--- src/rtl/serial_add_seq.sv ---
// -----------------------------------------------------------------------------
// serial_add_seq
//
// Bit-serial adder sequencer. Two WIDTH-bit operands are accepted on an
// input handshake, then added LSB-first one bit per clock. Each bit goes
// through two half-adder stages with a registered carry. The serial sum bits
// are assembled into a WIDTH-bit result. That result and its carry-out are
// offered on an output handshake.
//
// Handshake semantics (both sides): a transfer happens on a rising clock edge
// where valid and ready are both high. Once valid is raised, the producer
// holds it and its data stable until that transfer. The ready outputs of
// this block (in_ready) and its valid outputs (out_valid) are decoded from
// FSM state only. They never depend combinationally on in_valid or out_ready.
//
// Ports:
//   clk         in   rising-edge clock
//   rst_n       in   asynchronous active-low reset
//   in_valid    in   operand source presents a/b
//   in_ready    out  block can accept operands (IDLE only)
//   a, b        in   WIDTH-bit operands
//   out_valid   out  sum/cout hold a completed result (DONE only)
//   out_ready   in   consumer accepts the result
//   sum         out  a + b modulo 2^WIDTH
//   cout        out  carry out of bit WIDTH-1
//   busy        out  high in RUN or DONE
//   dbg_state_o out  current FSM state code (IDLE=0, RUN=1, DONE=2)
//
// Legal WIDTH range is 1..32.
// -----------------------------------------------------------------------------
module serial_add_seq #(
  parameter int WIDTH = 8
) (
  input  logic             clk,
  input  logic             rst_n,
  input  logic             in_valid,
  output logic             in_ready,
  input  logic [WIDTH-1:0] a,
  input  logic [WIDTH-1:0] b,
  output logic             out_valid,
  input  logic             out_ready,
  output logic [WIDTH-1:0] sum,
  output logic             cout,
  output logic             busy,
  output logic [1:0]       dbg_state_o
);

  localparam int CW = $clog2(WIDTH + 1);

  localparam logic [1:0] ST_IDLE = 2'd0;
  localparam logic [1:0] ST_RUN  = 2'd1;
  localparam logic [1:0] ST_DONE = 2'd2;

  localparam logic [CW-1:0] CNT_LAST = CW'(WIDTH - 1);

  logic [1:0]       state_q, state_d;
  logic [WIDTH-1:0] sa_q, sa_d;
  logic [WIDTH-1:0] sb_q, sb_d;
  logic             c_q, c_d;
  logic [CW-1:0]    cnt_q, cnt_d;
  logic [WIDTH-1:0] acc_q, acc_d;
  logic [WIDTH-1:0] sum_q, sum_d;
  logic             cout_q, cout_d;

  // Single bit of add logic: two half adders and a carry merge.
  logic             ha1_p, ha1_g;
  logic             ha2_s, ha2_g;
  logic             carry_nxt;
  logic [WIDTH-1:0] acc_shift;

  always_comb begin
    ha1_p     = sa_q[0] ^ sb_q[0];
    ha1_g     = sa_q[0] & sb_q[0];
    ha2_s     = ha1_p ^ c_q;
    ha2_g     = ha1_p & c_q;
    carry_nxt = ha1_g | ha2_g;
    // The new sum bit enters at the MSB and everything moves down one place,
    // so after WIDTH shifts bit i sits at position i. Going through a
    // WIDTH+1 bit concatenation keeps this legal for WIDTH == 1.
    acc_shift = WIDTH'({ha2_s, acc_q} >> 1);
  end

  always_comb begin
    state_d = state_q;
    sa_d    = sa_q;
    sb_d    = sb_q;
    c_d     = c_q;
    cnt_d   = cnt_q;
    acc_d   = acc_q;
    sum_d   = sum_q;
    cout_d  = cout_q;

    case (state_q)
      ST_IDLE: begin
        if (in_valid) begin
          sa_d    = a;
          sb_d    = b;
          c_d     = 1'b0;
          cnt_d   = '0;
          acc_d   = '0;
          state_d = ST_RUN;
        end
      end

      ST_RUN: begin
        sa_d  = sa_q >> 1;
        sb_d  = sb_q >> 1;
        c_d   = carry_nxt;
        acc_d = acc_shift;
        if (cnt_q == CNT_LAST) begin
          // The visible result registers change only here. Between
          // operations they keep the last completed sum.
          sum_d   = acc_shift;
          cout_d  = carry_nxt;
          state_d = ST_DONE;
        end else begin
          cnt_d = cnt_q + CW'(1);
        end
      end

      ST_DONE: begin
        if (out_ready) begin
          state_d = ST_IDLE;
        end
      end

      default: begin
        state_d = ST_IDLE;
      end
    endcase
  end

  always_ff @(posedge clk or negedge rst_n) begin
    if (!rst_n) begin
      state_q <= ST_IDLE;
      sa_q    <= '0;
      sb_q    <= '0;
      c_q     <= 1'b0;
      cnt_q   <= '0;
      acc_q   <= '0;
      sum_q   <= '0;
      cout_q  <= 1'b0;
    end else begin
      state_q <= state_d;
      sa_q    <= sa_d;
      sb_q    <= sb_d;
      c_q     <= c_d;
      cnt_q   <= cnt_d;
      acc_q   <= acc_d;
      sum_q   <= sum_d;
      cout_q  <= cout_d;
    end
  end

  assign in_ready    = (state_q == ST_IDLE);
  assign out_valid   = (state_q == ST_DONE);
  assign busy        = (state_q == ST_RUN) || (state_q == ST_DONE);
  assign sum         = sum_q;
  assign cout        = cout_q;
  assign dbg_state_o = state_q;

endmodule
--- config.mk ---
export PLATFORM = ihp-sg13g2
export DESIGN_NAME = serial_add_seq
export DESIGN_NICKNAME = d
export VERILOG_FILES = /design/src/rtl/serial_add_seq.sv
export SDC_FILE = /design/constraint.sdc
export NUM_CORES = 1
export LEC_CHECK = 0
export BUFFER_PORTS_ARGS = -buffer_cell sg13g2_buf_2
export CORE_ASPECT_RATIO = 1.2
export CORE_MARGIN = 25
export CORE_UTILIZATION = 50
export DETAILED_ROUTE_END_ITERATION = 7
export PLACE_DENSITY = 0.78
export SYNTH_ARGS = -nofsm -noshare
export SYNTH_HDL_FRONTEND = slang
export SYNTH_SLANG_ARGS = --single-unit
export TNS_END_PERCENT = 5
--- constraint.sdc ---
create_clock -name clk -period 2.16 [get_ports clk]
set_input_delay 0.324 -clock clk [delete_from_list [all_inputs] [get_ports clk]]
set_output_delay 0.324 -clock clk [all_outputs]
set_load 0.05 [all_outputs]
# [Word level (Yosys, flattened, before mapping)]
# Index checks and enable logic that the tools add are counted.
[totals] in_bits=20 out_inout_bits=14 ff_bits=40
[op_classes] reduce_logical=7 n_mux=15 n_eq_ne=7 n_bitwise=5 addsub=1
[op_table] operator="one-hot mux 8 bit (2 select lines)" count=3
[op_table] operator="two-way mux 8 bit" count=3
[op_table] operator="two-way mux 4 bit" count=2
[op_table] operator="one-hot mux 4 bit (2 select lines)" count=1
[op_table] operator="two-way mux 2 bit" count=3
[op_table] operator="inequality test 2 bit (second input constant)" count=3
[op_table] operator="one-hot mux 2 bit (3 select lines)" count=1
[op_table] operator="AND reduction 3 bit" count=2
[op_table] operator="adder 4 x 1 -> 4 bit (second input constant)" count=1
[op_table] operator="== test 4 x 3 -> 1 bit (second input constant)" count=1
[op_table] operator="AND reduction 2 bit" count=2
[op_table] operator="AND 1 bit" count=2
[op_table] operator="== test 2 x 1 -> 1 bit (second input constant)" count=1
[op_table] operator="== test 2 bit (second input constant)" count=1
[op_table] operator="logical NOT 2 bit" count=1
[op_table] operator="inequality test 2 x 1 -> 1 bit (second input constant)" count=1
[op_table] operator="one-hot mux 1 bit (2 select lines)" count=1
[op_table] operator="nonzero test 2 bit" count=1
[op_table] operator="XOR 1 bit" count=2
[op_table] operator="logical OR 1 bit" count=1
[op_table] operator="two-way mux 1 bit" count=1
[op_table] operator="bitwise OR 1 bit" count=1

# [Longest topological paths before layout]
# Gate-level depths: netlist (run 1).
[depth] ltp_word=4 ltp_mapped=7 ltp_nobuf=4

# [Least setup slack after synthesis (run 1)]
# Ideal clock, no wire load.
[synth_timing] path_kind="flip-flop to output port" from="register state_q[1] (netlist: dbg_state_o[1])" to="output busy" required_ns=1.836 slack_ns=0.819 stages_incl_launch_ff=5 t_arrival_ns=1.017 cell_sequence="dfrbpq_1 buf_8 nand2b_2 buf_1 nand2_1"
[synth_via] elab_chain_len=2 word_cells_on_any_way=3
[synth_lines] item="start, declared" line="56" rtl="logic [1:0] state_q, state_d;"
[synth_lines] item="start signal, assigned" line="144" rtl="state_q <= state_d;"
[synth_lines] item="== test 2 x 1 -> 1 bit / == test 2 bit (equally long branches)" line="157" rtl="assign busy = (state_q == ST_RUN) || (state_q == ST_DONE);"
[synth_lines] item="logical OR 1 bit *" line="157"
[synth_lines] item="end, declared" line="44" rtl="output logic busy,"
# Mark *: on every way between the ends. The rest lies on a longest branch, timed or not.

# [Worst setup path in the final report (run 1)]
[layout_timing] from="register state_q[0] (netlist: dbg_state_o[0])" to="output busy"
# Same word-level chain as after synthesis.

==> run_results.csv, run 1 <==
group,metric,value,unit
yosys,ys_types,22,
setup_path,worstPathMaxFanout,8,
power,p_int,1860,uW
clocking,cts_buffer_depth,2,
yosys,syn_area,3200,sq um
power,p_switching,778,uW
placement,place_inst,215,
setup_path,arrival,1020,ps
timing,fin_tns_setup,0,ps
setup_path,critical_path.max_stage_delay,210,ps
clocking,cts_sinks,39,
timing,relSlewSlack,84.4,%
yosys,ys_seq_area_share,59.7,%
drt,metal2_length,2.96,mm
setup_path,critPathSlowestCell,"dfrbpq_1",
drt,viasPerCell,5.91,
clocking,tritoncts,"done",
setup_path,critPathCaptureType,"output port",
clocking,cts_resized,0,
floorplan,rows,22,
clocking,ctsRootBufferMaster,"buf_4",
global_route,grt_usage,4.81,%
setup_path,crit_start,"dbg_state_o[0]",
power,p_leak,0.168,uW
yosys,yosysWarnings,1,
finish,final_nets,246,
setup_path,critPathTopFamily,"buffers and inverters",
power,seqPwrFrac,56.8,%
power,clkPwrFrac,11.9,%
global_route,grt_pass1_vias,1395,
drt,drtIter0Drc,153,
clocking,h-tree-depth,3,
setup_path,critical_path_buf_inv_count,3,
clocking,numCtsBuffers,9,
finish,layout_common_cells,"39 x dfrbpq_1, 33 x buf_2, 21 x nand2_1, 21 x o21ai_1, 20 x buf_1",
power,total_power,2630,uW
power,power_density,721,nW/um^2
floorplan,dieHeight,138,microns
drt,antenna_left,0,
power,vdd_drop_max,6.86,mV
floorplan,die-width,123,microns
timing,setup_viol,0,
power,swShare,29.5,%
placement,pre_cts_ws,789,ps
timing,min_period,1340,ps
setup_path,critPathRequiredTime,1840,ps
global_route,grt_overflow,0,
hold_path,hold_class,"input pin to register",
clocking,cts_setup_buffers,0,
timing,period_share,62.1,%
floorplan,start_util,53.1,%
run_status,status,"finished clean",
finish,final_cells,225,
hold_path,hold_start,"out_ready",
timing,fmax,0.745,GHz
finish,syn_to_final_growth,14.1,%
placement,dpl.hpwl,4.40,mm
timing,fin_ws,818,ps
run,cap_violations,0,
power,combPwrFrac,31.3,%
setup_path,worstPathCellList,"buf_1, nand2b_2, buf_1, nand2_1, buf_2",
clocking,clkLatencyLatePin,220,ps
global_route,grt_pass1_wl,9.09,mm
finish,final_common_cell,"dfrbpq_1",
timing,max_slew.worst_pin.slew,391,ps
global_route,antenna_found_initial,0,
setup_path,crit_path_frequent_cell,"buf_1",
setup_path,r2r_start,"dbg_state_o[0]",
yosys,synthCells,173,
drt,first_pass_iters,4,
clocking,cts.clk_slew.worst_paths,40,ps
drt,top_layer,"Metal5",
yosys,ys_ff_latch,39,
floorplan,nWellTaps,0,
setup_path,crit_path_start_kind,"register",
placement,gp_congestion,0.474,
floorplan,core_area,6030,sq um
drt,wl_metal4,209,microns
drt,vias,1329,
finish,antenna_cells,0,
floorplan,dieArea,16900,sq um
timing,rsz0062_at_grt,"false",
yosys,syn_avg_cell_area,18.5,sq um
setup_path,crit_type,"register to output port",
finish,drive_gt1_share,20.0,%
yosys,synth_nets,193,
drt,wl_metal3,2.39,mm
clocking,holdBufCountCts,0,
timing,drv_fanout,0,
timing,drv_slew,0,
drt,drc,0,
drt,wl,5.57,mm
drt,wl_per_cell,24.7,microns
timing,fin_skew,6.62,ps
placement,portBuffers,33,
floorplan,ios,34,
global_route,grt_max_degree,9,
timing,finalHoldViolCount,0,
finish,fill_cells,320,
==> through the flow <==
stage / hold WS [ps] / util (%) / instance area (sq um)
6_report: 237 / 60.6 / 3650
3_5_place_dp: 277 / 58.3 / 3520
5_1_grt: 219 / 60.6 / 3650
3_3_place_gp: 273 / 58.3 / 3520
4_1_cts: 231 / 60.6 / 3650
2_1_floorplan: 262 / - / 3200
==> sequential cells by signal, summed over array words and instances (netlist names) <==
name,cells
cout,1
sa_q,8
acc_q,7
dbg_state_o,2
c_q,1
sum,8
sb_q,8
cnt_q,4
==> logic make-up after synthesis <==
group	share of synthesized area [%]
simple gates	12.5
buf+inv	6.58
compound gates	14.7
xor+xnor	0.907
flops	59.7
mux	5.67
==> final timing paths <==
kind	end	slack (ps)	depth (start not counted)
setup / recovery	busy	820	5
hold / removal	dbg_state_o[1]	240	2
setup reg to reg	c_q	840	6
hold reg to reg	sb_q[2]	290	2
max in group asynchronous	sum[7]	1320	3
min in group asynchronous	sa_q[6]	320	1
==> power groups by stage <==
| stage | Sequential, uW | Clock, uW | Combinational, uW |
|---|---|---|---|
| after floorplan | 1600 | 0 | 522 |
| after global placement | 1500 | 0 | 804 |
| after detailed placement | 1510 | 0 | 832 |
| after CTS | 1500 | 321 | 835 |
| after global routing | 1520 | 348 | 918 |
| final | 1500 | 313 | 825 |
==> cell usage after synthesis <==
cell / instances / area (sq um)
dfrbpq_1: 39 / 1910
nand2_1: 21 / 152
o21ai_1: 21 / 191
a21oi_1: 16 / 145
inv_1: 15 / 81.6
and2_1: 14 / 127
a22oi_1: 11 / 119
mux2_1: 10 / 181
buf_1: 6 / 43.5
nor2_1: 4 / 29.0
buf_4: 2 / 29.0
buf_8: 2 / 47.2
nor2b_1: 2 / 18.1
xnor2_1: 2 / 29.0
a221oi_1: 1 / 14.5
buf_2: 1 / 9.07
nand2b_1: 1 / 9.07
nand2b_2: 1 / 14.5
nand3_1: 1 / 9.07
nand4_1: 1 / 10.9
nor2b_2: 1 / 12.7
nor3_2: 1 / 16.3
==> routing by layer <==
layer | track usage, % | vias up
Metal3 | 7.37 | 34
Metal1 | - | 715
Metal2 | 12.4 | 578
Metal5 | 0 | -
Metal4 | 0 | 2
==> cell type report <==
class / count / area [sq um] / area share, %
Clock inverter: 1 / 5.44 / 0.149
Inverter: 15 / 81.6 / 2.24
Timing Repair Buffer: 53 / 445 / 12.2
Sequential cell: 39 / 1910 / 52.3
Multi-Input combinational cell: 108 / 1080 / 29.6
Clock buffer: 9 / 131 / 3.58
Note: power is estimated with default switching activity, not from simulation.
==> inputs of run 2 (changes only) <==
- clock period: 2.16 -> 1.37 ns (I/O delays scaled with it)
==> run 2 against run 1 <==
  * Count of clock-buffer cells in the layout is the same
  * Critical path depth shrank 1
  * Utilization grew 0.21 points
  * Global-route usage shrank 0.22 points
  * Flip-flop and latch count is the same
  * Via count shrank 0.23%
  * Clock skew shrank 2.1 ps
  * First-iteration DRC count shrank 36%
  * Wire length shrank 1.9%
  * Non-clock buffer count grew 1
  * Critical endpoint unchanged
  * Largest cell class unchanged
==> run_results.csv, run 2 (synthesis results as in run 1) <==
group,metric,value,unit
timing,drv_slew,0,
timing,min_period,1190,ps
floorplan,dieArea,16900,sq um
power,p_int,2930,uW
setup_path,critical_path.max_stage_delay,210,ps
placement,portBuffers,33,
finish,final_cell_area,3670,sq um
clocking,ctsRootBufferMaster,"buf_4",
power,p_leak,0.168,uW
drt,wl_per_cell,24.2,microns
setup_path,r2r_start,"cnt_q[0]",
floorplan,nWellTaps,0,
timing,period_share,86.5,%
clocking,cts_buffer_depth,2,
finish,final_nets,247,
placement,dpl.hpwl,4.32,mm
drt,drtIter0Drc,98,
hold_path,hold_depth,2,
setup_path,critPathSlowestCell,"dfrbpq_1",
global_route,grt_overflow,0,
clocking,cts_sinks,39,
finish,drive_gt1_share,21.2,%
power,power_density,1130,nW/um^2
drt,vias,1326,
timing,fin_skew,4.51,ps
timing,fmax,0.844,GHz
setup_path,crit_type,"register to output port",
global_route,antenna_found_initial,0,
drt,viasPerCell,5.87,
global_route,grt_usage,4.58,%
setup_path,r2r_slack,280,ps
clocking,h-tree-depth,3,
clocking,cts_setup_buffers,0,
finish,layout_common_cells,"39 x dfrbpq_1, 36 x buf_2, 21 x nand2_1, 21 x o21ai_1, 18 x buf_1",
clocking,cts_resized,0,
drt,wl,5.46,mm
floorplan,ios,34,
setup_path,worst_r2r_path_depth,4,
finish,fill_cells,308,
power,seqPwrFrac,56.7,%
timing,fin_tns_setup,0,ps
clocking,clkLatencyLatePin,220,ps
power,combPwrFrac,31.7,%
timing,setup_viol,0,
power,swShare,29.5,%
global_route,grt_pass1_wl,8.65,mm
hold_path,hold_end,"dbg_state_o[1]",
finish,antenna_cells,0,
clocking,numCtsBuffers,9,
global_route,grt_pass1_vias,1359,
floorplan,rows,22,
power,p_switching,1230,uW
setup_path,worstPathMaxFanout,8,
placement,place_area,3530,sq um
finish,final_common_cell,"dfrbpq_1",
run_status,status,"finished clean",
timing,finalHoldViolCount,0,
setup_path,worstPathCellList,"nand2b_2, buf_1, nand2_1, buf_2",
setup_path,crit_path_start_kind,"register",
floorplan,start_util,53.1,%
clocking,tritoncts,"done",
drt,drc,0,
floorplan,core_area,6030,sq um
run,cap_violations,0,
global_route,grt_max_degree,9,
timing,max_slew.worst_pin.slew,232,ps
setup_path,critPathCaptureType,"output port",
timing,relSlewSlack,90.7,%
power,vdd_drop_max,9.45,mV
setup_path,critPathRequiredTime,1160,ps
setup_path,r2r-end,"sum[7]",
setup_path,arrival,980,ps
finish,syn_to_final_growth,14.5,%
placement,gp_congestion,0.471,
clocking,cts.clk_slew.worst_paths,40,ps
drt,antenna_left,0,
floorplan,dieHeight,138,microns
floorplan,die-width,123,microns
drt,first_pass_iters,5,
hold_path,hold_start,"out_ready",
timing,rsz0062_at_grt,"false",
clocking,holdBufCountCts,0,
power,clkPwrFrac,11.6,%
timing,drv_fanout,0,
hold_path,hold_class,"input pin to register",
==> run 2: metal layers <==
metal,track usage [%],vias to the layer above,wire length (microns)
Metal5,0,-,0
Metal4,0,0,86
Metal3,7.16,24,2370
Metal2,11.7,584,3000
Metal1,-,718,-
==> run 2: worst max-delay path: cells and delay by family (launching register included) <==
family	cells	cell delay, ps
buffers and inverters	2	330
flip-flops	1	210
AND/OR/NAND/NOR	2	210
==> run 2: per-stage QoR <==
step	total power, uW	util (%)	hold WS [ps]	instances	setup slack (ps)
2_1_floorplan	3350	-	262	173	148
3_3_place_gp	3640	58.5	270	216	331
3_5_place_dp	3700	58.5	278	216	307
4_1_cts	4180	60.8	135	226	192
5_1_grt	4390	60.8	124	226	99.7
6_report	4160	60.8	140	226	185
==> run 2: layout make-up <==
class	count	area, sq um	share of cell area (%)
flip-flops and latches	39	1910	52.1
clock buffers	9	131	3.56
inverters	15	81.6	2.23
clock inverters	1	5.44	0.149
repair buffers	54	457	12.5
multi-input cells	108	1080	29.5
==> run 2: power groups by stage <==
stage / Combinational, uW / Sequential [uW] / Clock (uW)
3_3_place_gp: 1280 / 2360 / 0
5_1_grt: 1440 / 2400 / 545
4_1_cts: 1320 / 2360 / 495
6_report: 1320 / 2360 / 484
3_5_place_dp: 1320 / 2380 / 0
2_1_floorplan: 823 / 2520 / 0
==> run 2: worst max path at each step <==
stage,startpoint,to,slack (ps),cells past startpoint
after floorplan,dbg_state_o[1],busy,150,4
final,dbg_state_o[1],busy,180,4
after global placement,in_valid,c_q,330,6
after global routing,dbg_state_o[1],busy,100,4
after detailed placement,cnt_q[0],sum[5],310,4
after CTS,dbg_state_o[1],busy,190,4
==> inputs of run 3 (changes only) <==
- SLEW_MARGIN: default -> 20
- clock period: 1.37 -> 1.15 ns (I/O delays scaled with it)
==> run 3 against run 2 <==
  * Wire length up 3.8%
  * Critical path depth is the same
  * Flip-flop and latch count unchanged
  * Largest power group unchanged
  * Setup slack worse by 80 ps
  * Die area stayed put
  * Sequential share of layout area down 1.3 points
  * Worst hold slack worse by 50 ps
  * Global-route usage up 0.24 points
  * Sequential power rose by 19%
==> run_results.csv, run 3 (synthesis results as in run 1) <==
group,metric,value,unit
clocking,cts_sinks,39,
timing,min_period,1050,ps
drt,wl,5.67,mm
setup_path,critPathCaptureType,"output port",
global_route,antenna_found_initial,0,
setup_path,arrival,870,ps
drt,vias,1322,
drt,wl_per_cell,24.7,microns
drt,first_pass_iters,4,
placement,pre_cts_ws,111,ps
timing,fin_ws,105,ps
run_status,status,"finished clean",
clocking,holdBufCountCts,0,
power,vdd_drop_max,14.3,mV
finish,drive_gt1_share,23.6,%
timing,fmax,0.957,GHz
run,cap_violations,0,
finish,layout_common_cells,"37 x dfrbpq_1, 34 x buf_2, 21 x o21ai_1, 20 x nand2_1, 18 x buf_1",
global_route,grt_pass1_vias,1372,
timing,max_slew.worst_pin.slew,261,ps
setup_path,crit_path_start_kind,"register",
drt,drc,0,
setup_path,critPathRequiredTime,980,ps
clocking,ctsRootBufferMaster,"buf_4",
setup_path,crit_type,"register to output port",
drt,drtIter0Drc,63,
clocking,cts_buffer_depth,2,
timing,relSlewSlack,89.6,%
global_route,grt_pass1_wl,9.01,mm
clocking,clkLatencyLatePin,220,ps
power,p_leak,0.164,uW
floorplan,dieArea,16900,sq um
finish,antenna_cells,0,
finish,syn_to_final_growth,17.6,%
setup_path,worstPathMaxFanout,7,
clocking,tritoncts,"done",
finish,final_common_cell,"dfrbpq_1",
global_route,grt_overflow,0,
power,power_density,1350,nW/um^2
placement,dpl.hpwl,4.42,mm
global_route,grt_usage,4.83,%
floorplan,die-width,123,microns
drt,antenna_left,0,
clocking,cts.clk_slew.worst_paths,40,ps
finish,post-route-util,62.4,%
finish,final_nets,250,
timing,fin_tns_setup,0,ps
clocking,numCtsBuffers,9,
finish,final_cell_area,3760,sq um
placement,portBuffers,33,
placement,place_area,3620,sq um
clocking,h-tree-depth,3,
drt,viasPerCell,5.77,
floorplan,ios,34,
timing,holdWs,90.2,ps
timing,drv_fanout,0,
floorplan,core_area,6030,sq um
timing,fin_skew,4.77,ps
floorplan,dieHeight,138,microns
timing,rsz0062_at_grt,"false",
placement,gp_congestion,0.482,
global_route,grt_max_degree,9,
timing,setup_viol,0,
hold_path,hold_class,"input pin to register",
timing,finalHoldViolCount,0,
floorplan,nWellTaps,0,
timing,period_share,90.9,%
timing,drv_slew,0,
floorplan,start_util,53.1,%
floorplan,rows,22,
==> run 3: metal layers <==
layer	global-route usage [%]	wire (microns)
Metal2	12.4	3170
Metal3	7.49	2450
Metal4	0	52
Metal5	0	0
==> run 3: cell type report <==
class	count	area, sq um
clock buffer	9	131
inverter	15	81.6
sequential	39	1910
timing repair buffer	57	548
multi-input combinational	108	1080
fill	311	2260
clock inverter	1	5.44
==> run 3: per-stage QoR <==
| step | total power [uW] | cells |
|---|---|---|
| 2_1_floorplan | 3990 | 173 |
| 3_3_place_gp | 4460 | 219 |
| 3_5_place_dp | 4530 | 219 |
| 4_1_cts | 5110 | 229 |
| 5_1_grt | 5380 | 229 |
| 6_report | 5080 | 229 |
==> run 3: path summary, 6_finish.rpt <==
path / startpoint / depth (start not counted) / endpoint / slack, ps
setup reg to reg: dbg_state_o[0] / 5 / sb_q[4] / 140
setup / recovery: dbg_state_o[1] / 4 / busy / 100
hold reg to reg: sa_q[5] / 2 / sa_q[5] / 290
hold / removal: out_ready / 2 / dbg_state_o[1] / 90
min in group asynchronous: rst_n / 2 / sa_q[3] / 330
max in group asynchronous: rst_n / 2 / sum[1] / 690
==> run 3: repair_timing <==
item,4_1_cts,5_1_grt
resized for setup,0,3
setup endpoints to repair,0,4
setup buffers,0,0
endpoints found under the hold margin,0,0
==> run 3: worst max-delay path, stage by stage, from the launching register on <==
cell and delay (ps):
dfrbpq_2 220, buf_1 110, nand2b_1 120, nand2_2 50, buf_2 150
==> run 3: power breakdown <==
| group | internal [uW] | switching (uW) |
|---|---|---|
| sequential | 2590 | 231 |
| clock | 289 | 286 |
| combinational | 713 | 963 |
| total | 3600 | 1480 |
